`src/rtl/tlb_pkg.sv`:
```
// Shared constants and types for the TLB associative memory.
// Default geometry matches the legacy 32-entry, 20-bit-key TLB.
package tlb_pkg;

    localparam int unsigned TLB_ENTRIES     = 32;
    localparam int unsigned TLB_KEY_WIDTH   = 20;
    localparam int unsigned TLB_VALUE_WIDTH = 20;
    localparam int unsigned TLB_WIRED       = 4;

    typedef enum logic [0:0] {
        IDLE  = 1'b0,
        FLUSH = 1'b1
    } tlb_state_e;

    typedef struct packed {
        logic [TLB_KEY_WIDTH-1:0]   key;
        logic [TLB_VALUE_WIDTH-1:0] value;
    } tlb_entry_t;

endpackage

```
`src/rtl/tlb_priority_encoder.sv`:
```
// Lowest-index priority encoder: reports whether any bit is set and the
// position of the lowest set bit (0 when none).
module tlb_priority_encoder #(
    parameter int unsigned ENTRIES     = 32,
    parameter int unsigned INDEX_WIDTH = $clog2(ENTRIES)
) (
    input  logic [ENTRIES-1:0]     match_i,
    output logic                   any_o,
    output logic [INDEX_WIDTH-1:0] index_o
);

    always_comb begin
        any_o   = |match_i;
        index_o = '0;
        // Scan high to low so the last assignment is the lowest set bit.
        for (int i = ENTRIES - 1; i >= 0; i--) begin
            if (match_i[i]) begin
                index_o = INDEX_WIDTH'(i);
            end
        end
    end

endmodule

```
`src/rtl/tlb_cam.sv`:
```
// Registered TLB associative memory: key/value entries with valid bits,
// one-cycle lookup and read, random replacement index and invalidate-all.
// Optional multiHit output is built when TLB_CAM_MULTI_HIT_DETECT_EN is defined.
module tlb_cam
    import tlb_pkg::*;
#(
    parameter int unsigned ENTRIES     = TLB_ENTRIES,
    parameter int unsigned KEY_WIDTH   = TLB_KEY_WIDTH,
    parameter int unsigned VALUE_WIDTH = TLB_VALUE_WIDTH,
    parameter int unsigned WIRED       = TLB_WIRED,
    parameter int unsigned INDEX_WIDTH = $clog2(ENTRIES)
) (
    input  logic                   clock,
    input  logic                   resetN,
    input  logic                   lookupValid,
    input  logic [KEY_WIDTH-1:0]   lookupKey,
    output logic                   lookupDone,
    output logic                   lookupHit,
    output logic [INDEX_WIDTH-1:0] lookupIndex,
    output logic [VALUE_WIDTH-1:0] lookupValue,
    input  logic [INDEX_WIDTH-1:0] accessIndex,
    input  logic                   accessRead,
    output logic                   readDone,
    output logic [KEY_WIDTH-1:0]   readKey,
    output logic [VALUE_WIDTH-1:0] readValue,
    output logic                   readEntryValid,
    input  logic                   writeEnable,
    input  logic                   writeRandom,
    input  logic [KEY_WIDTH-1:0]   writeKey,
    input  logic [VALUE_WIDTH-1:0] writeValue,
    output logic [INDEX_WIDTH-1:0] randomIndex,
    input  logic                   flushStart,
    output logic                   busy
`ifdef TLB_CAM_MULTI_HIT_DETECT_EN
    ,
    output logic                   multiHit
`endif
);

    typedef struct packed {
        logic [KEY_WIDTH-1:0]   key;
        logic [VALUE_WIDTH-1:0] value;
    } entry_t;

    localparam logic [INDEX_WIDTH-1:0] LAST_INDEX  = INDEX_WIDTH'(ENTRIES - 1);
    localparam logic [INDEX_WIDTH-1:0] WIRED_INDEX = INDEX_WIDTH'(WIRED);
    localparam logic [INDEX_WIDTH-1:0] INDEX_ONE   = INDEX_WIDTH'(1);

    entry_t                 mem_q [ENTRIES];
    logic [ENTRIES-1:0]     valid_q, valid_d;
    tlb_state_e             state_q, state_d;
    logic [INDEX_WIDTH-1:0] flush_ptr_q, flush_ptr_d;
    logic [INDEX_WIDTH-1:0] rand_q, rand_d;

    logic                   lookup_done_q, lookup_done_d;
    logic                   lookup_hit_q, lookup_hit_d;
    logic [INDEX_WIDTH-1:0] lookup_index_q, lookup_index_d;
    logic [VALUE_WIDTH-1:0] lookup_value_q, lookup_value_d;
    logic                   read_done_q, read_done_d;
    logic [KEY_WIDTH-1:0]   read_key_q, read_key_d;
    logic [VALUE_WIDTH-1:0] read_value_q, read_value_d;
    logic                   read_valid_q, read_valid_d;

    logic [ENTRIES-1:0]     match;
    logic                   lk_any;
    logic [INDEX_WIDTH-1:0] lk_idx;
    logic                   wr_en;
    logic [INDEX_WIDTH-1:0] wr_idx;

    // Matches are suppressed while flushing so lookups complete as misses.
    always_comb begin
        match = '0;
        for (int i = 0; i < ENTRIES; i++) begin
            match[i] = valid_q[i] && (mem_q[i].key == lookupKey) && (state_q == IDLE);
        end
    end

    tlb_priority_encoder #(
        .ENTRIES    (ENTRIES),
        .INDEX_WIDTH(INDEX_WIDTH)
    ) u_lookup_enc (
        .match_i(match),
        .any_o  (lk_any),
        .index_o(lk_idx)
    );

    assign wr_en  = writeEnable && (state_q == IDLE);
    assign wr_idx = writeRandom ? rand_q : accessIndex;

    always_comb begin
        state_d     = state_q;
        flush_ptr_d = flush_ptr_q;
        unique case (state_q)
            IDLE: begin
                if (flushStart) begin
                    state_d     = FLUSH;
                    flush_ptr_d = '0;
                end
            end
            FLUSH: begin
                flush_ptr_d = flush_ptr_q + INDEX_ONE;
                if (flush_ptr_q == LAST_INDEX) begin
                    state_d = IDLE;
                end
            end
            default: state_d = IDLE;
        endcase
    end

    always_comb begin
        valid_d = valid_q;
        if (state_q == FLUSH) begin
            valid_d[flush_ptr_q] = 1'b0;
        end else if (wr_en) begin
            valid_d[wr_idx] = 1'b1;
        end
    end

    // Counter cycles ENTRIES-1 down to WIRED, never touching wired entries.
    always_comb begin
        if (rand_q == WIRED_INDEX) begin
            rand_d = LAST_INDEX;
        end else begin
            rand_d = rand_q - INDEX_ONE;
        end
    end

    always_comb begin
        lookup_done_d  = lookupValid;
        lookup_hit_d   = lookupValid && lk_any;
        lookup_index_d = '0;
        lookup_value_d = '0;
        if (lookupValid && lk_any) begin
            lookup_index_d = lk_idx;
            lookup_value_d = mem_q[lk_idx].value;
        end
    end

    always_comb begin
        read_done_d  = accessRead;
        read_key_d   = '0;
        read_value_d = '0;
        read_valid_d = 1'b0;
        if (accessRead) begin
            read_key_d   = mem_q[accessIndex].key;
            read_value_d = mem_q[accessIndex].value;
            read_valid_d = valid_q[accessIndex];
        end
    end

    // Entry storage is intentionally not reset; valid bits gate its use.
    always_ff @(posedge clock) begin
        if (wr_en) begin
            mem_q[wr_idx] <= '{key: writeKey, value: writeValue};
        end
    end

    always_ff @(posedge clock or negedge resetN) begin
        if (!resetN) begin
            valid_q        <= '0;
            state_q        <= IDLE;
            flush_ptr_q    <= '0;
            rand_q         <= LAST_INDEX;
            lookup_done_q  <= 1'b0;
            lookup_hit_q   <= 1'b0;
            lookup_index_q <= '0;
            lookup_value_q <= '0;
            read_done_q    <= 1'b0;
            read_key_q     <= '0;
            read_value_q   <= '0;
            read_valid_q   <= 1'b0;
        end else begin
            valid_q        <= valid_d;
            state_q        <= state_d;
            flush_ptr_q    <= flush_ptr_d;
            rand_q         <= rand_d;
            lookup_done_q  <= lookup_done_d;
            lookup_hit_q   <= lookup_hit_d;
            lookup_index_q <= lookup_index_d;
            lookup_value_q <= lookup_value_d;
            read_done_q    <= read_done_d;
            read_key_q     <= read_key_d;
            read_value_q   <= read_value_d;
            read_valid_q   <= read_valid_d;
        end
    end

`ifdef TLB_CAM_MULTI_HIT_DETECT_EN
    localparam logic [ENTRIES-1:0] ONE_HOT0 = {{(ENTRIES - 1){1'b0}}, 1'b1};

    logic [ENTRIES-1:0]     match_rest;
    logic                   rest_any;
    logic [INDEX_WIDTH-1:0] rest_idx;
    logic                   multi_hit_q;

    // Remove the winning match; anything left means a second hit.
    always_comb begin
        match_rest = match;
        if (lk_any) begin
            match_rest = match & ~(ONE_HOT0 << lk_idx);
        end
    end

    tlb_priority_encoder #(
        .ENTRIES    (ENTRIES),
        .INDEX_WIDTH(INDEX_WIDTH)
    ) u_multi_enc (
        .match_i(match_rest),
        .any_o  (rest_any),
        .index_o(rest_idx)
    );

    always_ff @(posedge clock or negedge resetN) begin
        if (!resetN) begin
            multi_hit_q <= 1'b0;
        end else begin
            multi_hit_q <= lookupValid && rest_any && (rest_idx != lk_idx);
        end
    end

    assign multiHit = multi_hit_q;
`endif

    assign lookupDone     = lookup_done_q;
    assign lookupHit      = lookup_hit_q;
    assign lookupIndex    = lookup_index_q;
    assign lookupValue    = lookup_value_q;
    assign readDone       = read_done_q;
    assign readKey        = read_key_q;
    assign readValue      = read_value_q;
    assign readEntryValid = read_valid_q;
    assign randomIndex    = rand_q;
    assign busy           = (state_q == FLUSH);

endmodule

```
`config.mk`:
```
export PLATFORM = ihp-sg13g2
export DESIGN_NAME = tlb_cam
export DESIGN_NICKNAME = d
export VERILOG_FILES = /design/src/rtl/tlb_pkg.sv /design/src/rtl/tlb_priority_encoder.sv /design/src/rtl/tlb_cam.sv
export SDC_FILE = /design/constraint.sdc
export NUM_CORES = 2
export LEC_CHECK = 0
export BUFFER_PORTS_ARGS = -buffer_cell sg13g2_buf_4
export CORE_MARGIN = 25
export CORE_UTILIZATION = 65
export CTS_CLUSTER_DIAMETER = 30
export DETAILED_ROUTE_END_ITERATION = 8
export PLACE_DENSITY = 0.85
export REMOVE_ABC_BUFFERS = 1
export SYNTH_ARGS = -nofsm -noshare
export SYNTH_HDL_FRONTEND = slang
export SYNTH_HIERARCHICAL = 1
export SYNTH_SLANG_ARGS = --single-unit
```
`constraint.sdc`:
```
create_clock -name clock -period 4.98 [get_ports clock]
set_input_delay 0.747 -clock clock [delete_from_list [all_inputs] [get_ports clock]]
set_output_delay 0.747 -clock clock [all_outputs]
set_load 0.01 [all_outputs]
```
==> Word-level counts from Yosys, hierarchy flattened <==
Memory sizes are Yosys's and may differ from the RTL's.
Cells that the tools add are included.
Widths: inputs -> output; s select.
{ "word_totals": {"latch_bits": 0, "output_inout_bits": 75, "mem_bits_rw": 1280, "elab_cells": 183, "n_memories": 1, "romBits": 0, "reg_bits": 112, "in_bits": 72} }
{ "op_classes": {"addsub": 2, "order_cmp": 5, "n_bitwise": 4, "n_shift": 0, "mul": 0, "div_mod_pow": 0, "n_eq_ne": 35, "reduce_logical": 70, "mux": 54} }
{ "memory_table": {"columns": ["name", "depth", "width", "rd", "rd_ports_with_merged_regs", "wr", "line", "rtl"], "rows": [
  ["mem_q", 32, 40, 34, 0, 1, "tlb_cam.sv:49", "entry_t mem_q [ENTRIES];"]
]} }
{ "op_table": {"columns": ["cell", "count"], "rows": [
  ["$eq 20x20->1", 32],
  ["$mux 5", 36],
  ["$logic_and 1x1->1", 68],
  ["$mux 32", 2],
  ["$mux 20", 3],
  ["$and 32x32->32", 1],
  ["$not 32->32", 1],
  ["$or 32x32->32", 1],
  ["$reduce_or 32->1", 1],
  ["$lt 5x6->1 const B", 3],
  ["$demux 1 s5", 2],
  ["$ge 5x1->1 const B", 2],
  ["$pmux 5 s2", 1],
  ["$mux 1", 8],
  ["$add 5x1->5 const B", 1],
  ["$bmux 1 s5", 1],
  ["$eq 5x3->1 const B", 1],
  ["$eq 5x5->1 const B", 1],
  ["$sub 5x1->5 const B", 1],
  ["$ne 2x2->1 const B", 1],
  ["$pmux 1 s2", 1],
  ["$reduce_bool 2->1", 1],
  ["$not 1->1", 1]
]} }

==> Depth between registers and ports, before layout <==
An unclocked memory read counts as a cell.
{ "depth": {"word_depth": 37, "mapped_depth": 19, "mapped_depth_nobuf": 13} }

==> Hierarchy <==
Netlist, hierarchy kept.
{ "by_module_without_submodules": {"columns": ["module", "instances", "cells_per_inst", "seq_area_each_um2", "area_each_um2"], "rows": [
  ["tlb_cam", 1, 5548, 68192.4, 139933.2],
  ["tlb_priority_encoder", 1, 75, 0.0, 702.1]
]} }

==> Worst setup path before layout <==
Ideal clock, no wire load.
{ "synth_timing": {"path_type": "input to register", "startpoint": "input lookupKey[4]", "endpoint": "register lookup_value_q[0] (netlist: lookupValue[0])", "t_arrival_ps": 3112, "path_slack_ps": 1748, "path_buffers": 6, "required_ps": 4860, "setup_ps": 120, "path_stages": 18, "path_cell_list": "buf_4 buf_2 buf_2 xnor2_1 nand4_1 nor4_1 nand2b_1 a21oi_2 or4_1 a21o_1 a221oi_1 buf_1 buf_2 buf_1 mux4_1 mux4_1 nand2_1 nand2_1"} }
{ "synth_via": {"word_cells_on_any_way": 132, "cone_classes": "eq/ne: 32; mux: 33; reduce/logical: 66; memory: 1"} }
{ "synth_rtl": {"columns": ["item", "line", "rtl"], "rows": [
  ["start: declaration", "tlb_cam.sv:16", "input logic [KEY_WIDTH-1:0] lookupKey,"],
  ["$eq 20x20->1", "tlb_cam.sv:74", "match[i] = valid_q[i] && (mem_q[i].key == lookupKey) && (state_q == IDLE);"],
  ["$logic_and 1x1->1 (2 in a row)", "tlb_cam.sv:74", null],
  ["net match[11]", "tlb_cam.sv:64", "logic [ENTRIES-1:0] match;"],
  ["$mux 5 (12 in a row)", "tlb_priority_encoder.sv:17", "if (match_i[i]) begin"],
  ["net lk_idx[0]", "tlb_cam.sv:66", "logic [INDEX_WIDTH-1:0] lk_idx;"],
  ["$mem_v2 32x40", null, null],
  ["$mux 20", "tlb_cam.sv:133", "if (lookupValid && lk_any) begin"],
  ["net lookup_value_d[0]", "tlb_cam.sv:58", "logic [VALUE_WIDTH-1:0] lookup_value_q, lookup_value_d;"],
  ["end signal: assignment", "tlb_cam.sv:180", "lookup_value_q <= lookup_value_d;"],
  ["end: declaration", "tlb_cam.sv:58", null]
]} }
The timed path passes the listed nets, and every way through them passes these cells.
A chain may end at the register's enable or synchronous reset.

==> Final worst setup path <==
{ "layout_timing": {"startpoint": "input lookupKey[6]", "endpoint": "register lookup_value_q[17] (netlist: lookupValue[17])"} }
{ "layout_via": {"word_cells_on_any_way": 132, "cone_classes": "eq/ne: 32; mux: 33; reduce/logical: 66; memory: 1"} }
{ "layout_rtl": {"columns": ["item", "line"], "rows": [
  ["$eq 20x20->1", "tlb_cam.sv:74"],
  ["$logic_and 1x1->1 (2 in a row)", "tlb_cam.sv:74"],
  ["net match[3]", "tlb_cam.sv:64"],
  ["$mux 5 (4 in a row)", "tlb_priority_encoder.sv:17"],
  ["net lk_idx[1]", "tlb_cam.sv:66"],
  ["$mem_v2 32x40", null],
  ["$mux 20", "tlb_cam.sv:133"],
  ["net lookup_value_d[17]", "tlb_cam.sv:58"]
]} }
The timed path passes the listed nets, and every way through them passes these cells.

==> results.md <==
* Iteration-0 DRC Markers at 6314
* Slew headroom at 63.4%
* Number of antenna violations at the first check in global routing at 3
* Final hold vios at 0
* Core Footprint at 214000 µm²
* Sw Pwr at roughly 7.0 mW
* Area grow syn2layout at 22.9%
* RSZ-0062 raised after global routing: false
* Max-fanout violation count at 1
* Worst R2R Start: busy
* Final ANT Viol Nets at 0
* Total chip power at just under 40 mW
* Leading cell types in the layout, fill and taps excluded: dfrbpq_1 (1392), mux2_1 (1367), tiehi (1280)
* Num CTS Buffers at 455
* Int Power at between 30 and 40 mW
* Number of buffers added for setup after CTS at 0
* First-pass GRT wire length at ~520 mm
* Clock root buffer: buf_16
* Post-synthesis sequential area ratio at 48.5%
* Vias in the first global route at 56.7k
* F_max at 221 MHz
* Hold Startpoint: randomIndex[1]
* Synthesized area at 141000 µm²
* Initial Util at 65.6%
* Post-Synthesis Cells at ~5.6k
* Setup slack after layout at 0.459 ns
* Wire length after detailed routing at 374 mm
* Crit-path max FO at 8
* TritonCTS clock tree: built
* Worst hold path type: reg -> reg
* Outcome: complete, but fails checks
* Synth warn at 4
* Yosys cell types at 38
* Failing checks: max-fanout violations
* Layout Skew at 0.0176 ns
* Commonest non-fill, non-tap cell in the layout: dfrbpq_1
* Share of layout cells above drive strength 1 at 11.5%
* Worst EP required at 5.29 ns
* LEAKAGE at around 4300 nW
* Drt first pass iters at 7
* Crit path launch type: primary input
* Final RePlAce weighted congestion at 0.579
* Max-slew violation count at 0
* Pwr Density at 223 nW/µm²
* Setup crit start: lookupKey[6]
* Worst-Margin Slew at 0.918 ns
* Total global-route track usage at 17.6%
* I/O Buffers at roughly 150
* Row count at 122
* Die X at 515 µm
* Routed len/inst at approximately 47 µm
* Post-CTS Hold Buffers at 0
* Number of synthesized register bits at around 1.4k
* Fin crit share at 90.8%
* Clock power share at approximately 52%
* Worst Path Arrival at around 4.8 ns
* # Taps at 0
* Crit path capture type: flip-flop
* Pin count of the biggest net entering global routing at 17
* Pre-CTS setup slack at 0.245 ns
* Sw frac at 18.1%
* Die height at just over 500 µm
* Gr ovfl total at 0
* Inserted Diodes at 0
* Die area at 265000 µm²
* Sinks on Clock Net at 1392
* DR vias/cell at 7.28
* Post-cts sizing count at 0
* Reg clk slew, reported paths at 0.02 ns
* Post-layout min period at roughly 4.5 ns
* Design Area, Final at about 170000 µm²
* Via count at 57.9k
* Remaining DRCs at 0
* Avg Cell Area, Syn at roughly 25 µm²
* Setup violations, final at 0
* Clk Latency, worst-skew pair at 0.44 ns
* Comb pwr share at 5.4%
* Post-Place Cell Area at 149000 µm²
* Fin nets at 7735
* Reg power frac at 42.3%
* Clock tree buffer depth at 4
* I/O Pins at 147
* Clock H-tree levels at 6
* WS Path Type: in -> reg
* Peak VDD IR at 6590 µV
* Detail Placement HPWL at about 270 mm
* Max-cap violations at 0
[flip-flops by register name, summed over array words and instances (netlist names)]
name,count
busy,1
readEntryValid,1
flush_ptr_q,5
mem_q,1280
valid_q,32
randomIndex,5
lookupDone,1
lookupIndex,5
readValue,20
lookupHit,1
readKey,20
lookupValue,20
readDone,1
[power by group through the flow]
stage | Sequential, mW | Clock [mW] | Combinational, mW
after detailed placement | 16.4 | 0 | 1.93
after CTS | 16.3 | 20.0 | 1.98
final | 16.3 | 20.2 | 2.06
after global placement | 16.3 | 0 | 1.89
after floorplan | 16.2 | 0 | 1.11
after global routing | 16.3 | 20.6 | 2.17
[cell type report]
type	instances	area [µm²]
repair buffers	952	8350
flip-flops and latches	1392	68200
fillers	6456	41500
clock inverters	224	1530
multi-input cells	3563	62700
clock buffers	523	22700
tie cells	1280	9290
inverters	19	107
[cells in the mapped netlist, drive strengths merged]
cell type / number / area (µm²)
nor4: 110 / 1210
nor2b: 36 / 327
nand4: 132 / 1440
nor2: 85 / 679
or3: 2 / 25.4
nand3: 29 / 263
a21oi: 34 / 319
buf: 648 / 9660
a21o: 14 / 178
or4: 4 / 58.1
dfrbpq: 1392 / 68200
and4: 11 / 160
nand2: 62 / 454
o21ai: 228 / 2070
a221oi: 29 / 421
or2: 42 / 388
nand3b: 7 / 88.9
xnor2: 386 / 5600
nor3: 22 / 200
nand2b: 129 / 1180
mux2: 1367 / 24800
xor2: 257 / 3730
mux4: 473 / 18000
tiehi: 1 / 7.26
inv: 19 / 107
a22oi: 65 / 705
and2: 39 / 354
[per-layer routing]
metal   track usage, %  wire, µm  vias to the layer above
Metal5          0.0533      1320                        -
Metal4            3.75     43800                      143
Metal3            25.1    148000                     4100
Metal2            43.8    181000                    28400
Metal1               -         -                    25300
[worst paths after layout]
check,end,slack (ns),cells past startpoint
min reg2reg,randomIndex[1],0.32,1
max reg2reg,lookupValue[17],0.65,14
min,randomIndex[1],0.32,1
max in group asynchronous,valid_q[15],3.00,6
max,lookupValue[17],0.46,16
min in group asynchronous,readValue[19],0.59,1
[stage by stage]
step	hold WS [ns]	util, %	TNS, ns	instances
finish	0.321	80.6	0	7953
global placement	0.301	69.4	0	7206
global route	0.304	80.6	0	7953
CTS	0.312	80.6	0	7953
floorplan	0.280	-	-117.59	6254
detailed placement	0.312	69.4	0	7206
[worst max-delay path, stage by stage]
cell	delay [ns]
buf_4	0.12
buf_2	0.24
buf_2	0.26
xor2_1	0.12
nor4_1	0.14
nand4_1	0.25
nor4_1	0.54
nor3_1	0.15
nor3_1	0.23
nand4_1	0.22
o21ai_1	0.68
buf_4	0.35
buf_2	0.24
mux4_1	0.29
and2_1	0.11
nand2b_1	0.11
[kinds of logic (layout without fill, tap and decap cells)]
logic type / Yosys count / count (layout) / share of synthesized area, %
simple gates: 710 / 710 / 4.85
mux: 1840 / 1840 / 30.5
compound gates: 370 / 370 / 2.62
xor+xnor: 643 / 643 / 6.64
other cells: 1 / 1280 / 0.00516
flops: 1392 / 1392 / 48.5
buf+inv: 667 / 1718 / 6.95
Note: power is estimated with default switching activity, not from simulation.
